[src/rtl/sig_gen_pkg.sv]
// sig_gen_pkg: shared mode encoding and defaults for the signal generator
package sig_gen_pkg;

    localparam int CNT_W_DEF = 32;

    typedef enum logic [1:0] {
        MODE_OFF     = 2'b00,
        MODE_CONT    = 2'b01,
        MODE_ONESHOT = 2'b10,
        MODE_RSVD    = 2'b11
    } mode_e;

    // Reserved encoding is treated as off, so only these two ever generate
    function automatic logic mode_runs(input mode_e m);
        return (m == MODE_CONT) || (m == MODE_ONESHOT);
    endfunction

endpackage

[src/rtl/sig_gen_channel.sv]
// sig_gen_channel: one waveform channel with shadow/active config, counter and registered outputs
module sig_gen_channel
    import sig_gen_pkg::*;
#(
    parameter int          CNT_W      = CNT_W_DEF,
    parameter int unsigned DEF_PERIOD = 50000,
    parameter int unsigned DEF_HIGH   = 25000
) (
    input  logic             i_clk,
    input  logic             i_rst_n,
    input  logic             i_we,
    input  logic [1:0]       i_mode,
    input  logic [CNT_W-1:0] i_period,
    input  logic [CNT_W-1:0] i_high,
    input  logic             i_trig,
    output logic             o_pending,
    output logic             o_signal,
    output logic             o_tick,
    output logic             o_busy
);

    mode_e            r_mode;
    mode_e            r_s_mode;
    logic [CNT_W-1:0] r_period;
    logic [CNT_W-1:0] r_high;
    logic [CNT_W-1:0] r_s_period;
    logic [CNT_W-1:0] r_s_high;
    logic [CNT_W-1:0] r_cnt;
    logic             r_pend;
    logic             r_busy;
    logic             r_signal;
    logic             r_tick;

    logic             w_acc;
    logic             w_wrap;
    logic             w_apply;
    logic             w_start;
    mode_e            w_mode;
    logic [CNT_W-1:0] w_period;

    // A write is only taken while nothing is pending, so accept and apply never coincide
    assign w_acc    = i_we & ~r_pend;
    assign w_wrap   = r_busy && (r_cnt == r_period - CNT_W'(1));
    assign w_apply  = r_pend && (!r_busy || w_wrap);
    assign w_mode   = w_apply ? r_s_mode : r_mode;
    assign w_period = w_apply ? r_s_period : r_period;
    // Start decision uses the config that will be active next cycle, so a new mode takes effect on the boundary itself
    assign w_start  = mode_runs(w_mode) && (w_period != '0) && ((w_mode == MODE_CONT) || i_trig);

    // Shadow capture on accept, shadow-to-active transfer only at period boundaries or when idle
    always_ff @(posedge i_clk or negedge i_rst_n) begin
        if (!i_rst_n) begin
            r_mode     <= MODE_OFF;
            r_period   <= CNT_W'(DEF_PERIOD);
            r_high     <= CNT_W'(DEF_HIGH);
            r_s_mode   <= MODE_OFF;
            r_s_period <= CNT_W'(DEF_PERIOD);
            r_s_high   <= CNT_W'(DEF_HIGH);
            r_pend     <= 1'b0;
        end else begin
            if (w_acc) begin
                r_s_mode   <= mode_e'(i_mode);
                r_s_period <= i_period;
                r_s_high   <= i_high;
            end
            if (w_apply) begin
                r_mode   <= r_s_mode;
                r_period <= r_s_period;
                r_high   <= r_s_high;
            end
            r_pend <= w_acc | (r_pend & ~w_apply);
        end
    end

    // Counter runs within a period; at a wrap or while idle it restarts from 0 if the channel should run
    always_ff @(posedge i_clk or negedge i_rst_n) begin
        if (!i_rst_n) begin
            r_cnt    <= '0;
            r_busy   <= 1'b0;
            r_signal <= 1'b0;
            r_tick   <= 1'b0;
        end else begin
            if (r_busy && !w_wrap) begin
                r_cnt <= r_cnt + CNT_W'(1);
            end else begin
                r_cnt  <= '0;
                r_busy <= w_start;
            end
            r_signal <= r_busy && (r_cnt < r_high);
            r_tick   <= w_wrap;
        end
    end

    assign o_pending = r_pend;
    assign o_signal  = r_signal;
    assign o_tick    = r_tick;
    assign o_busy    = r_busy;

endmodule

[src/rtl/multi_channel_signal_generator.sv]
// multi_channel_signal_generator: NUM_CH programmable PWM/one-shot channels behind one config port
module multi_channel_signal_generator
    import sig_gen_pkg::*;
#(
    parameter int          NUM_CH     = 4,
    parameter int          CNT_W      = CNT_W_DEF,
    parameter int unsigned DEF_PERIOD = 50000,
    parameter int unsigned DEF_HIGH   = 25000,
    parameter int          CH_W       = (NUM_CH > 1) ? $clog2(NUM_CH) : 1
) (
    input  logic              i_clk,
    input  logic              i_rst_n,
    input  logic              i_cfg_valid,
    output logic              o_cfg_ready,
    input  logic [CH_W-1:0]   i_cfg_ch,
    input  logic [1:0]        i_cfg_mode,
    input  logic [CNT_W-1:0]  i_cfg_period,
    input  logic [CNT_W-1:0]  i_cfg_high,
    input  logic [NUM_CH-1:0] i_trig,
    output logic [NUM_CH-1:0] o_signal,
    output logic [NUM_CH-1:0] o_period_tick,
    output logic [NUM_CH-1:0] o_busy
);

    logic [NUM_CH-1:0] w_pend;
    logic [NUM_CH-1:0] w_we;

    // Ready follows the addressed channel's pending flag; out-of-range channels are always ready and swallowed
    always_comb begin
        o_cfg_ready = 1'b1;
        for (int i = 0; i < NUM_CH; i++)
            if (i_cfg_ch == CH_W'(i)) o_cfg_ready = ~w_pend[i];
    end

    for (genvar g = 0; g < NUM_CH; g++) begin : g_ch
        assign w_we[g] = i_cfg_valid && (i_cfg_ch == CH_W'(g));
        sig_gen_channel #(
            .CNT_W      (CNT_W),
            .DEF_PERIOD (DEF_PERIOD),
            .DEF_HIGH   (DEF_HIGH)
        ) u_ch (
            .i_clk     (i_clk),
            .i_rst_n   (i_rst_n),
            .i_we      (w_we[g]),
            .i_mode    (i_cfg_mode),
            .i_period  (i_cfg_period),
            .i_high    (i_cfg_high),
            .i_trig    (i_trig[g]),
            .o_pending (w_pend[g]),
            .o_signal  (o_signal[g]),
            .o_tick    (o_period_tick[g]),
            .o_busy    (o_busy[g])
        );
    end

endmodule

[config.mk]
export PLATFORM = ihp-sg13g2
export DESIGN_NAME = multi_channel_signal_generator
export DESIGN_NICKNAME = d
export VERILOG_FILES = /design/src/rtl/sig_gen_pkg.sv /design/src/rtl/sig_gen_channel.sv /design/src/rtl/multi_channel_signal_generator.sv
export SDC_FILE = /design/constraint.sdc
export NUM_CORES = 1
export LEC_CHECK = 0
export BUFFER_PORTS_ARGS = -buffer_cell sg13g2_buf_4
export CAP_MARGIN = 20
export CORE_AREA = 18 18 309 428
export CTS_BUF_LIST = sg13g2_buf_4 sg13g2_buf_8
export DETAILED_ROUTE_END_ITERATION = 10
export DIE_AREA = 0 0 327 446
export PLACE_DENSITY = 0.74
export SETUP_SLACK_MARGIN = 0.5
export SYNTH_ARGS = -nofsm -noshare
export SYNTH_HDL_FRONTEND = slang
export SYNTH_SLANG_ARGS = --single-unit
[constraint.sdc]
create_clock -name i_clk -period 2.7 [get_ports i_clk]
set_clock_uncertainty 0.2 [all_clocks]
set_input_delay 0.405 -clock i_clk [delete_from_list [all_inputs] [get_ports i_clk]]
set_output_delay 0.405 -clock i_clk [all_outputs]
set_load 0.05 [all_outputs]
==> results of run 1 <==
routing by layer:
| layer | vias up | part of all wire, % |
|---|---|---|
| Metal3 | 1024 | 40 |
| Metal5 | - | 0.018 |
| Metal2 | 12570 | 54 |
| Metal1 | 12910 | - |
| Metal4 | 11 | 6.9 |
stage by stage:
| step | hold slack (ns) | power, mW | cell area, sq um | util (%) |
|---|---|---|---|---|
| floorplan | 0.06225 | 13.55 | 64820 | - |
| global placement | 0.07041 | 13.90 | 64570 | 54.47 |
| detailed placement | 0.07590 | 13.90 | 64580 | 54.47 |
| CTS | 0.002268 | 19.32 | 69900 | 58.96 |
| global route | -0.00005962 | 19.70 | 72720 | 61.34 |
| finish | 0.05522 | 19.34 | 72720 | 61.34 |
critical path: stages, from the launching register on:
cell      delay, ns
dfrbpq_2       0.20
buf_2          0.09
nor4_2         0.18
nand3b_1       0.14
buf_4          0.13
buf_2          0.10
or4_1          0.20
a21oi_1        0.12
or2_1          0.13
nand4_1        0.12
o21ai_1        0.17
nand2_2        0.12
buf_8          0.11
buf_16         0.08
buf_16         0.08
buf_16         0.07
mux2_1         0.14
power breakdown:
part | switching (mW) | internal (mW) | total [mW]
sequential | 0 | 13.4 | 13.4
combinational | 0.274 | 0.0901 | 0.365
clock | 2.49 | 3.07 | 5.57
total | 2.77 | 16.6 | 19.3
repair_timing:
item	in CTS	in global routing
setup buffers	105	64
endpoints found under the setup margin	398	401
pin swaps	96	89
hold endpoints to repair	2	5
resized for setup	247	225
hold buffers	2	5
path summary, 6_finish.rpt:
kind                       depth (start not counted)                     endpoint                startpoint
setup reg to reg                                  16    g_ch[0].u_ch.r_period[12]  g_ch[0].u_ch.r_period[3]
hold / removal                                     2  g_ch[0].u_ch.r_s_period[14]          i_cfg_period[14]
max in group asynchronous                          5       g_ch[2].u_ch.o_pending                   i_rst_n
setup / recovery                                  16    g_ch[0].u_ch.r_period[12]  g_ch[0].u_ch.r_period[3]
min in group asynchronous                          2    g_ch[0].u_ch.r_s_high[10]                   i_rst_n
hold reg to reg                                    2     g_ch[2].u_ch.r_s_high[3]  g_ch[2].u_ch.r_s_high[3]
flip-flops by register name, summed over array words and instances, names as in the netlist, 8 cells and up:
| register | cells |
|---|---|
| g_ch.u_ch.r_s_high | 128 |
| g_ch.u_ch.r_cnt | 128 |
| g_ch.u_ch.r_s_mode | 8 |
| g_ch.u_ch.r_mode | 8 |
| g_ch.u_ch.r_s_period | 128 |
| g_ch.u_ch.r_high | 128 |
| g_ch.u_ch.r_period | 128 |
area by class of cell:
| class | instances | area (sq um) |
|---|---|---|
| multi-input combinational | 2267 | 27780 |
| inverter | 108 | 587.9 |
| fill | 5543 | 45830 |
| sequential | 672 | 32970 |
| timing repair buffer | 592 | 8724 |
| clock buffer | 113 | 2665 |
layout by cell type, fill, tap and decap left out, types with 42 or more instances in the layout:
| cell type | count |
|---|---|
| dfrbpq_1 | 646 |
| mux2_1 | 489 |
| buf_1 | 332 |
| nand2_1 | 162 |
| nor2_1 | 161 |
| o21ai_1 | 157 |
| xnor2_1 | 155 |
| buf_8 | 155 |
| xor2_1 | 113 |
| inv_1 | 108 |
| nand2b_1 | 99 |
| nand4_1 | 94 |
| nand3_1 | 92 |
| buf_4 | 92 |
| nor2b_1 | 89 |
| nor3_1 | 79 |
| buf_16 | 77 |
| nor2_2 | 73 |
| nor4_1 | 70 |
| a21oi_1 | 66 |
| and2_1 | 50 |
| nand3b_1 | 42 |
| buf_2 | 42 |
kinds of logic after synthesis:
kind of cell	count (synthesis)
xor gates and xnor gates	268
buffers and inverters	499
AOI/OAI and AO/OA	300
DFF	672
muxes	491
and+or+nand+nor	1208
==> results.py, run 1 <==
metrics = {
    "global_routing": {
        "track_usage_pct": 11.56,
        "top_usage_layer": "Metal2",
        "grt_overflow": 0,
        "grt_pass1_wl_microns": 192800,
        "first_global_vias": 24910,
        "gr-usage-metal3_pct": 16.35,
        "grt_max_degree": 17,
        "grtUsagemetal2_pct": 30.68,
        "antenna_found_initial": 0,
        "grtUsagemetal4_pct": 0.8193,
    },
    "synthesis": {
        "ys_top_cells_by_area": "dfrbpq_1 51%, mux2_1 14%, xnor2_1 3.5%",
        "ys_seq_area_share_pct": 50.92,
        "synthSimpleGateAreaFrac_pct": 17.49,
        "synthCells": 3438,
        "synthesis.nets": 3513,
        "syn_avg_cell_area_sq_um": 18.81,
        "synth_top_area_cell": "dfrbpq_1",
        "synth.distinct_cells": 36,
        "synth_comb_area_leader": "simple AND/OR/NAND/NOR gates",
        "ys.flop_type": "dfrbpq_1",
        "synth.most_common_cell": "dfrbpq_1",
        "synth_mux_area_share_pct": 13.81,
        "synth_xor_area_share_pct": 6.017,
        "synth_compound_area_share_pct": 4.646,
        "synth_common_cells": "672 x dfrbpq_1, 490 x mux2_1, 251 x buf_1, 230 x nor2_1, 179 x nand2_1",
        "synth_top_area_share_pct": 50.92,
        "yosys_warnings": 1,
        "ys_seq_elements": 672,
        "syn_area_sq_um": 64650,
    },
    "clock_tree": {
        "cts_tree": "built",
        "htreeDepth": 4,
        "cts_root_buf": "buf_8",
        "clk_transition_reported_paths_ns": 0.03,
        "numCtsBuffers": 101,
        "ctsLongestPathBuffers": 3,
        "cts.sinks": 672,
        "clock_latency_ns": 0.38,
    },
    "timing": {
        "fin_crit_ns": 2.499,
        "hold_viol": 0,
        "finalSetupViolCount": 0,
        "maxSlewHeadroom_pct": 81.58,
        "drv_slew": 0,
        "layout_setup_ws_ns": 0.2008,
        "rsz0062_at_grt": "true",
        "period_share_pct": 92.56,
        "tightest_slew_ns": 0.4618,
        "drv_fanout": 1,
        "tns_ns": 0,
        "fmax_ghz": 0.4001,
    },
    "floorplan": {
        "core_area_sq_um": 118600,
        "die_area_sq_um": 145800,
        "die_h_microns": 446,
        "taps": 0,
        "die_w_microns": 327,
        "rows": 108,
        "io-pin-count": 88,
        "start_util_pct": 54.54,
    },
    "outcome": {
        "status": "complete, but fails checks",
        "violations": "max-fanout violations",
    },
    "worst_setup_path": {
        "r2r_setup_slack_ns": 0.20,
        "cp_max_fo": 8,
        "critPathKind": "reg -> reg",
        "cp-start-kind": "flop",
        "cp_data_arrival_time_ns": 2.56,
        "cp-end-kind": "flop",
        "critical_path_required_ns": 2.76,
    },
    "route": {
        "vias_per_cell": 7.068,
        "drt-metal2-wl_microns": 72490,
        "dr.pass1.iters": 7,
        "vias": 26520,
        "antenna_left": 0,
        "wl_metal4_microns": 9378,
        "drt_iter0_markers": 2012,
        "metal3_length_microns": 53510,
        "wirelength_microns": 135400,
        "avgRoutedWirePerCell_microns": 36.09,
        "drc": 0,
    },
    "worst_hold_path": {
        "min_path_type": "in -> reg",
    },
    "power": {
        "worst_ir_drop_vdd_v": 0.006238,
        "p_leak_nw": 3430,
        "power_density_nw_per_um2": 265.9,
    },
    "placement": {
        "dp_cells": 3463,
        "dp_slack_ns": 0.1024,
        "place_hpwl_microns": 98550,
        "place_congestion": 0.5268,
        "port_buffers": 87,
    },
    "cells_and_area": {
        "fin_nets": 3817,
        "layout-drive-gt1-share_pct": 14.79,
        "num_antenna_cells": 0,
        "fin_cells": 3752,
        "syn_to_final_growth_pct": 12.48,
    },
    "run": {
        "cap_violations": 0,
    },
}
Power figures use the tool's default switching activity.
==> run 2: changes to the inputs <==
--- a/config.mk
+++ b/config.mk
@@ -11,7 +11,7 @@
 export CTS_BUF_LIST = sg13g2_buf_4 sg13g2_buf_8
 export DETAILED_ROUTE_END_ITERATION = 10
 export DIE_AREA = 0 0 327 446
-export PLACE_DENSITY = 0.74
+export PLACE_DENSITY_LB_ADDON = 0.2
 export SETUP_SLACK_MARGIN = 0.5
 export SYNTH_ARGS = -nofsm -noshare
 export SYNTH_HDL_FRONTEND = slang
==> results.py, run 2 (synthesis results as in run 1) <==
metrics = {
    "outcome": {
        "status": "complete, but fails checks",
        "violations": "max-fanout violations",
    },
    "clock_tree": {
        "cts_root_buf": "buf_8",
        "cts_tree": "built",
        "ctsLongestPathBuffers": 3,
        "htreeDepth": 4,
        "clk_transition_reported_paths_ns": 0.04,
        "clock_latency_ns": 0.38,
        "cts.sinks": 672,
        "numCtsBuffers": 101,
    },
    "floorplan": {
        "die_area_sq_um": 145800,
        "taps": 0,
        "rows": 108,
        "die_w_microns": 327,
        "io-pin-count": 88,
        "die_h_microns": 446,
        "core_area_sq_um": 118600,
        "start_util_pct": 54.54,
    },
    "cells_and_area": {
        "layout_common_cells": "636 x dfrbpq_1, 487 x mux2_1, 368 x buf_1",
        "fin_nets": 3905,
        "layout-drive-gt1-share_pct": 16.69,
        "syn_to_final_growth_pct": 13.90,
        "fin_cells": 3840,
        "num_antenna_cells": 0,
        "utilization_pct": 62.12,
        "postLayoutCellArea_sq_um": 73640,
        "final_common_cell": "dfrbpq_1",
    },
    "worst_hold_path": {
        "hold-path-endpoint": "g_ch[2].u_ch.r_s_period[31]",
        "min-delay-start": "i_cfg_period[31]",
        "min_path_cells": 2,
        "min_path_type": "in -> reg",
    },
    "worst_setup_path": {
        "cp_data_arrival_time_ns": 2.56,
        "cp_max_fo": 7,
        "critPathKind": "reg -> reg",
        "cp-start-kind": "flop",
        "r2r_end": "g_ch[3].u_ch.o_busy",
        "rr_startpoint": "g_ch[3].u_ch.r_period[3]",
        "ff2ff_path_depth": 15,
        "cp-end-kind": "flop",
        "critical_path_required_ns": 2.74,
        "r2r_setup_slack_ns": 0.18,
    },
    "timing": {
        "hold_viol": 0,
        "maxSlewHeadroom_pct": 74.76,
        "layout_setup_ws_ns": 0.1803,
        "drv_fanout": 1,
        "fmax_ghz": 0.3969,
        "drv_slew": 0,
        "tns_ns": 0,
        "finalSetupViolCount": 0,
        "hold-worst-slack_ns": 0.06285,
        "fin_crit_ns": 2.520,
        "period_share_pct": 93.32,
        "rsz0062_at_grt": "true",
        "tightest_slew_ns": 0.6328,
    },
    "placement": {
        "dp_slack_ns": -0.07860,
        "place_hpwl_microns": 108300,
        "dp_cells": 3451,
        "port_buffers": 87,
        "place_congestion": 0.5256,
        "postPlaceCellArea_sq_um": 64500,
    },
    "power": {
        "power_mw": 19.34,
        "worst_ir_drop_vdd_v": 0.005769,
        "p_leak_nw": 3380,
        "power_density_nw_per_um2": 262.6,
    },
    "route": {
        "antenna_left": 0,
        "vias": 27080,
        "dr.pass1.iters": 5,
        "wirelength_microns": 143100,
        "drc": 0,
        "avgRoutedWirePerCell_microns": 37.27,
        "drt_iter0_markers": 2260,
        "vias_per_cell": 7.053,
    },
    "global_routing": {
        "antenna_found_initial": 0,
        "track_usage_pct": 12.46,
        "grt_max_degree": 17,
        "grt_pass1_wl_microns": 206600,
        "first_global_vias": 25740,
        "grt_overflow": 0,
    },
    "run": {
        "cap_violations": 0,
    },
}
[run 2: changes by cell type in the layout (fill, tap and decap cells not counted), sizes merged]
| cell | previous run | this run |
|---|---|---|
| buf | 698 | 755 |
| dlygate4sd3 | 7 | 38 |
[run 2: worst max path at each step]
stage | start | endpoint | slack (ns) | depth (start not counted)
after floorplan | g_ch[2].u_ch.r_period[1] | g_ch[2].u_ch.r_period[24] | 0.33 | 19
after global placement | g_ch[1].u_ch.r_period[2] | g_ch[1].u_ch.r_high[1] | 0.03 | 11
after detailed placement | g_ch[3].u_ch.r_period[21] | g_ch[3].u_ch.r_period[0] | -0.08 | 12
after CTS | g_ch[3].u_ch.r_period[7] | g_ch[3].u_ch.r_period[3] | 0.23 | 14
after global routing | g_ch[3].u_ch.r_period[3] | g_ch[3].u_ch.o_busy | 0.06 | 15
final | g_ch[3].u_ch.r_period[3] | g_ch[3].u_ch.o_busy | 0.18 | 15
[run 2: report_power, final]
part | internal [mW] | total, mW | switching, mW
Sequential | 13.4 | 13.4 | 0
Clock | 3.07 | 5.56 | 2.48
Combinational | 0.115 | 0.374 | 0.258
[run 2: timing repair]
item                       4_1_cts  5_1_grt
setup buffers                  155       83
gates resized for setup        300      244
setup endpoints to repair      400      404
hold endpoints to repair        32       52
hold buffers                    13       25
pin swaps                      100      122
[run 2: final cells by class]
cell class | instances | area [sq um]
repair buffers | 680 | 9435
flip-flops and latches | 672 | 32990
clock buffers | 113 | 2665
inverters | 108 | 587.9
multi-input cells | 2267 | 27970
fillers | 5531 | 44910
[run 2: worst max-delay path, cell delays in order, from the launching register on]
cell	delay, ns
dfrbpq_2	0.20
or4_1	0.27
buf_8	0.11
nor2_2	0.13
buf_2	0.12
nand3_1	0.08
xor2_1	0.12
o21ai_1	0.20
nand4_1	0.16
o21ai_1	0.12
buf_2	0.12
nand2_2	0.12
buf_8	0.13
buf_16	0.09
mux2_1	0.13
o21ai_1	0.10
[run 2: routing by layer]
metal,up-vias,track usage (%),wire length (microns)
Metal5,-,0,12
Metal4,2,1.299,11110
Metal3,1190,16.55,53470
Metal2,12760,34.03,78530
Metal1,13140,-,-
==> run 3: changes to the inputs <==
--- a/config.mk
+++ b/config.mk
@@ -5,12 +5,13 @@
 export SDC_FILE = /design/constraint.sdc
 export NUM_CORES = 1
 export LEC_CHECK = 0
+export ABC_AREA = 1
 export BUFFER_PORTS_ARGS = -buffer_cell sg13g2_buf_4
 export CAP_MARGIN = 20
-export CORE_AREA = 18 18 309 428
+export CORE_AREA = 18 18 305 422
 export CTS_BUF_LIST = sg13g2_buf_4 sg13g2_buf_8
 export DETAILED_ROUTE_END_ITERATION = 10
-export DIE_AREA = 0 0 327 446
+export DIE_AREA = 0 0 323 440
 export PLACE_DENSITY_LB_ADDON = 0.2
 export SETUP_SLACK_MARGIN = 0.5
 export SYNTH_ARGS = -nofsm -noshare
==> results.py, run 3 <==
metrics = {
    "worst_setup_path": {
        "cpMaxStageDelayCell": "dfrbpq_2",
        "critical_path_required_ns": 2.73,
        "critical_path.max_stage_delay_ns": 0.19,
        "r2r_setup_slack_ns": -1.17,
        "path_common_cell": "buf_1",
        "ff2ff_path_depth": 34,
        "critPathKind": "reg -> reg",
        "cp-start-kind": "flop",
        "cp-end-kind": "flop",
        "rr_startpoint": "g_ch[1].u_ch.r_period[1]",
        "r2r_end": "g_ch[1].u_ch.o_tick",
        "cp_max_fo": 3,
        "cp_data_arrival_time_ns": 3.91,
    },
    "timing": {
        "maxSlewHeadroom_pct": 83.59,
        "fin_crit_ns": 3.873,
        "hold_viol": 0,
        "hold-worst-slack_ns": 0.05605,
        "period_share_pct": 143.5,
        "tightest_slew_ns": 0.4115,
        "finalSetupViolCount": 404,
        "layout_setup_ws_ns": -1.173,
        "fmax_ghz": 0.2582,
        "drv_slew": 0,
        "rsz0062_at_grt": "true",
        "drv_fanout": 1,
    },
    "floorplan": {
        "core_area_sq_um": 114800,
        "die_w_microns": 323,
        "io-pin-count": 88,
        "die_area_sq_um": 142100,
        "rows": 106,
        "die_h_microns": 440,
        "start_util_pct": 54.59,
        "taps": 0,
    },
    "synthesis": {
        "synthCells": 4191,
        "synth_top_area_share_pct": 52.52,
        "synthesis.nets": 4266,
        "synth.most_common_cell": "nand2_1",
        "syn_area_sq_um": 62680,
        "synth.distinct_cells": 32,
        "yosys_warnings": 1,
        "synth_top_area_cell": "dfrbpq_1",
        "ys_top_cells_by_area": "dfrbpq_1 53%, nand2_1 11%, inv_1 4.9%",
        "ys_seq_area_share_pct": 52.52,
        "ys_seq_elements": 672,
        "syn_avg_cell_area_sq_um": 14.96,
        "synth_common_cells": "973 x nand2_1, 672 x dfrbpq_1, 565 x inv_1, 397 x nor2_1, 337 x o21ai_1",
        "ys.flop_type": "dfrbpq_1",
    },
    "outcome": {
        "status": "complete, but fails checks",
        "violations": "max-fanout violations, negative setup slack",
    },
    "worst_hold_path": {
        "min_path_type": "in -> reg",
        "min_path_cells": 2,
        "hold-path-endpoint": "g_ch[0].u_ch.r_s_period[15]",
        "min-delay-start": "i_cfg_period[15]",
    },
    "route": {
        "vias_per_cell": 5.873,
        "vias": 31080,
        "antenna_left": 0,
        "wirelength_microns": 143000,
        "drc": 0,
        "avgRoutedWirePerCell_microns": 27.02,
        "drt-metal2-wl_microns": 77300,
        "metal3_length_microns": 56290,
        "wl_metal4_microns": 9223,
        "drt_iter0_markers": 2181,
        "dr.pass1.iters": 5,
    },
    "clock_tree": {
        "ctsLongestPathBuffers": 3,
        "numCtsBuffers": 101,
        "cts.sinks": 672,
        "cts_root_buf": "buf_8",
        "cts_tree": "built",
        "clk_transition_reported_paths_ns": 0.03,
        "htreeDepth": 4,
        "clock_latency_ns": 0.38,
    },
    "power": {
        "power_mw": 19.62,
        "sw_frac_of_total_pct": 14.75,
        "power_density_nw_per_um2": 249.1,
        "clock_power_share_pct": 28.6,
        "pwr-share-comb_pct": 2.2,
        "power_frac_seq_pct": 69.2,
        "p_leak_nw": 2792,
        "worst_ir_drop_vdd_v": 0.008676,
        "power.internal_mw": 16.72,
        "p_switching_mw": 2.893,
    },
    "global_routing": {
        "track_usage_pct": 12.74,
        "grt_pass1_wl_microns": 210700,
        "grt_overflow": 0,
        "grt_max_degree": 17,
        "first_global_vias": 29540,
        "antenna_found_initial": 0,
    },
    "cells_and_area": {
        "final_common_cell": "buf_1",
        "layout-drive-gt1-share_pct": 21.96,
        "utilization_pct": 68.57,
        "postLayoutCellArea_sq_um": 78730,
        "layout_common_cells": "915 x buf_1, 704 x nand2_1, 664 x dfrbpq_1",
        "syn_to_final_growth_pct": 25.61,
        "num_antenna_cells": 0,
        "fin_nets": 5357,
    },
    "placement": {
        "postPlaceCellArea_sq_um": 70570,
        "place_congestion": 0.5277,
        "place_hpwl_microns": 108600,
        "dp_slack_ns": -1.064,
        "port_buffers": 87,
    },
    "run": {
        "cap_violations": 0,
    },
}
run 3: cell types whose count changed in the layout (fill, tap and decap cells not counted), moves of 104 or more:
cell / before / now
mux2_1: 487 / 35
nand2_2: 23 / 298
o21ai_1: 157 / 337
nor2_1: 115 / 258
xor2_1: 113 / 9
inv_1: 108 / 545
nand2_1: 161 / 704
buf_1: 368 / 915
run 3: power by group through the flow:
stage	clock [mW]	combinational, mW	sequential (mW)
after floorplan	0	0.0777	13.7
after global placement	0	0.415	13.7
after detailed placement	0	0.419	13.7
after CTS	5.61	0.428	13.6
after global routing	5.95	0.465	13.6
final	5.61	0.428	13.6
run 3: logic make-up (layout without fill, tap and decap cells):
group                  after synthesis  count (layout)  share of synthesized area (%)
buffers and inverters              840            1941                          9.669
XOR/XNOR                           127             127                          2.941
AO/OA/AOI/OAI                      529             529                          7.908
flip-flops                         672             672                          52.52
multiplexers                        35              35                          1.013
AND/OR/NAND/NOR                   1988            1988                          25.95
run 3: worst max path at each step:
| stage | slack [ns] | start | cells past startpoint | to |
|---|---|---|---|---|
| 6_report | -1.17 | g_ch[1].u_ch.r_period[1] | 34 | g_ch[1].u_ch.o_tick |
| 5_1_grt | -1.48 | g_ch[1].u_ch.r_period[3] | 34 | g_ch[1].u_ch.o_tick |
| 4_1_cts | -0.92 | g_ch[3].u_ch.r_period[0] | 36 | g_ch[3].u_ch.o_busy |
| 3_5_place_dp | -1.06 | g_ch[3].u_ch.r_period[1] | 35 | g_ch[3].u_ch.o_busy |
| 3_3_place_gp | -1.00 | g_ch[3].u_ch.r_period[1] | 35 | g_ch[3].u_ch.o_busy |
| 2_1_floorplan | -0.83 | g_ch[3].u_ch.r_period[1] | 37 | g_ch[3].u_ch.o_busy |
run 3: layer usage:
metal	vias to the layer above	global-route usage (%)	share of wire [%]
Metal1	15980	-	-
Metal2	14010	32.97	54
Metal3	1074	18.38	39
Metal4	14	0.9931	6.5
Metal5	-	0	0.12
run 3: cell type report:
type,count,area [sq um]
Clock buffer,113,2665
Fill cell,5480,36090
Inverter,591,3311
Multi-Input combinational cell,2679,26270
Sequential cell,672,32940
Timing Repair Buffer,1237,13550
run 3: through the flow:
step | TNS, ns | instances
after floorplan | -161.04 | 4191
after global placement | -259.13 | 4994
after detailed placement | -282.78 | 4994
after CTS | -244.34 | 5234
after global routing | -399.25 | 5292
final | -294.53 | 5292
run 3: repair_timing:
item	CTS	global route
gates resized for setup	297	263
pin swaps	54	103
hold endpoints to repair	18	4
hold buffers	7	1
setup buffers	120	57
setup endpoints to repair	404	406
run 3: worst max-delay path, delay by kind of cell (launching register included):
kind                      cells  cell delay, ns
buffers and inverters        15            1.08
DFF                           1            0.19
and+or+nand+nor              18            2.15
xor gates and xnor gates      1            0.11
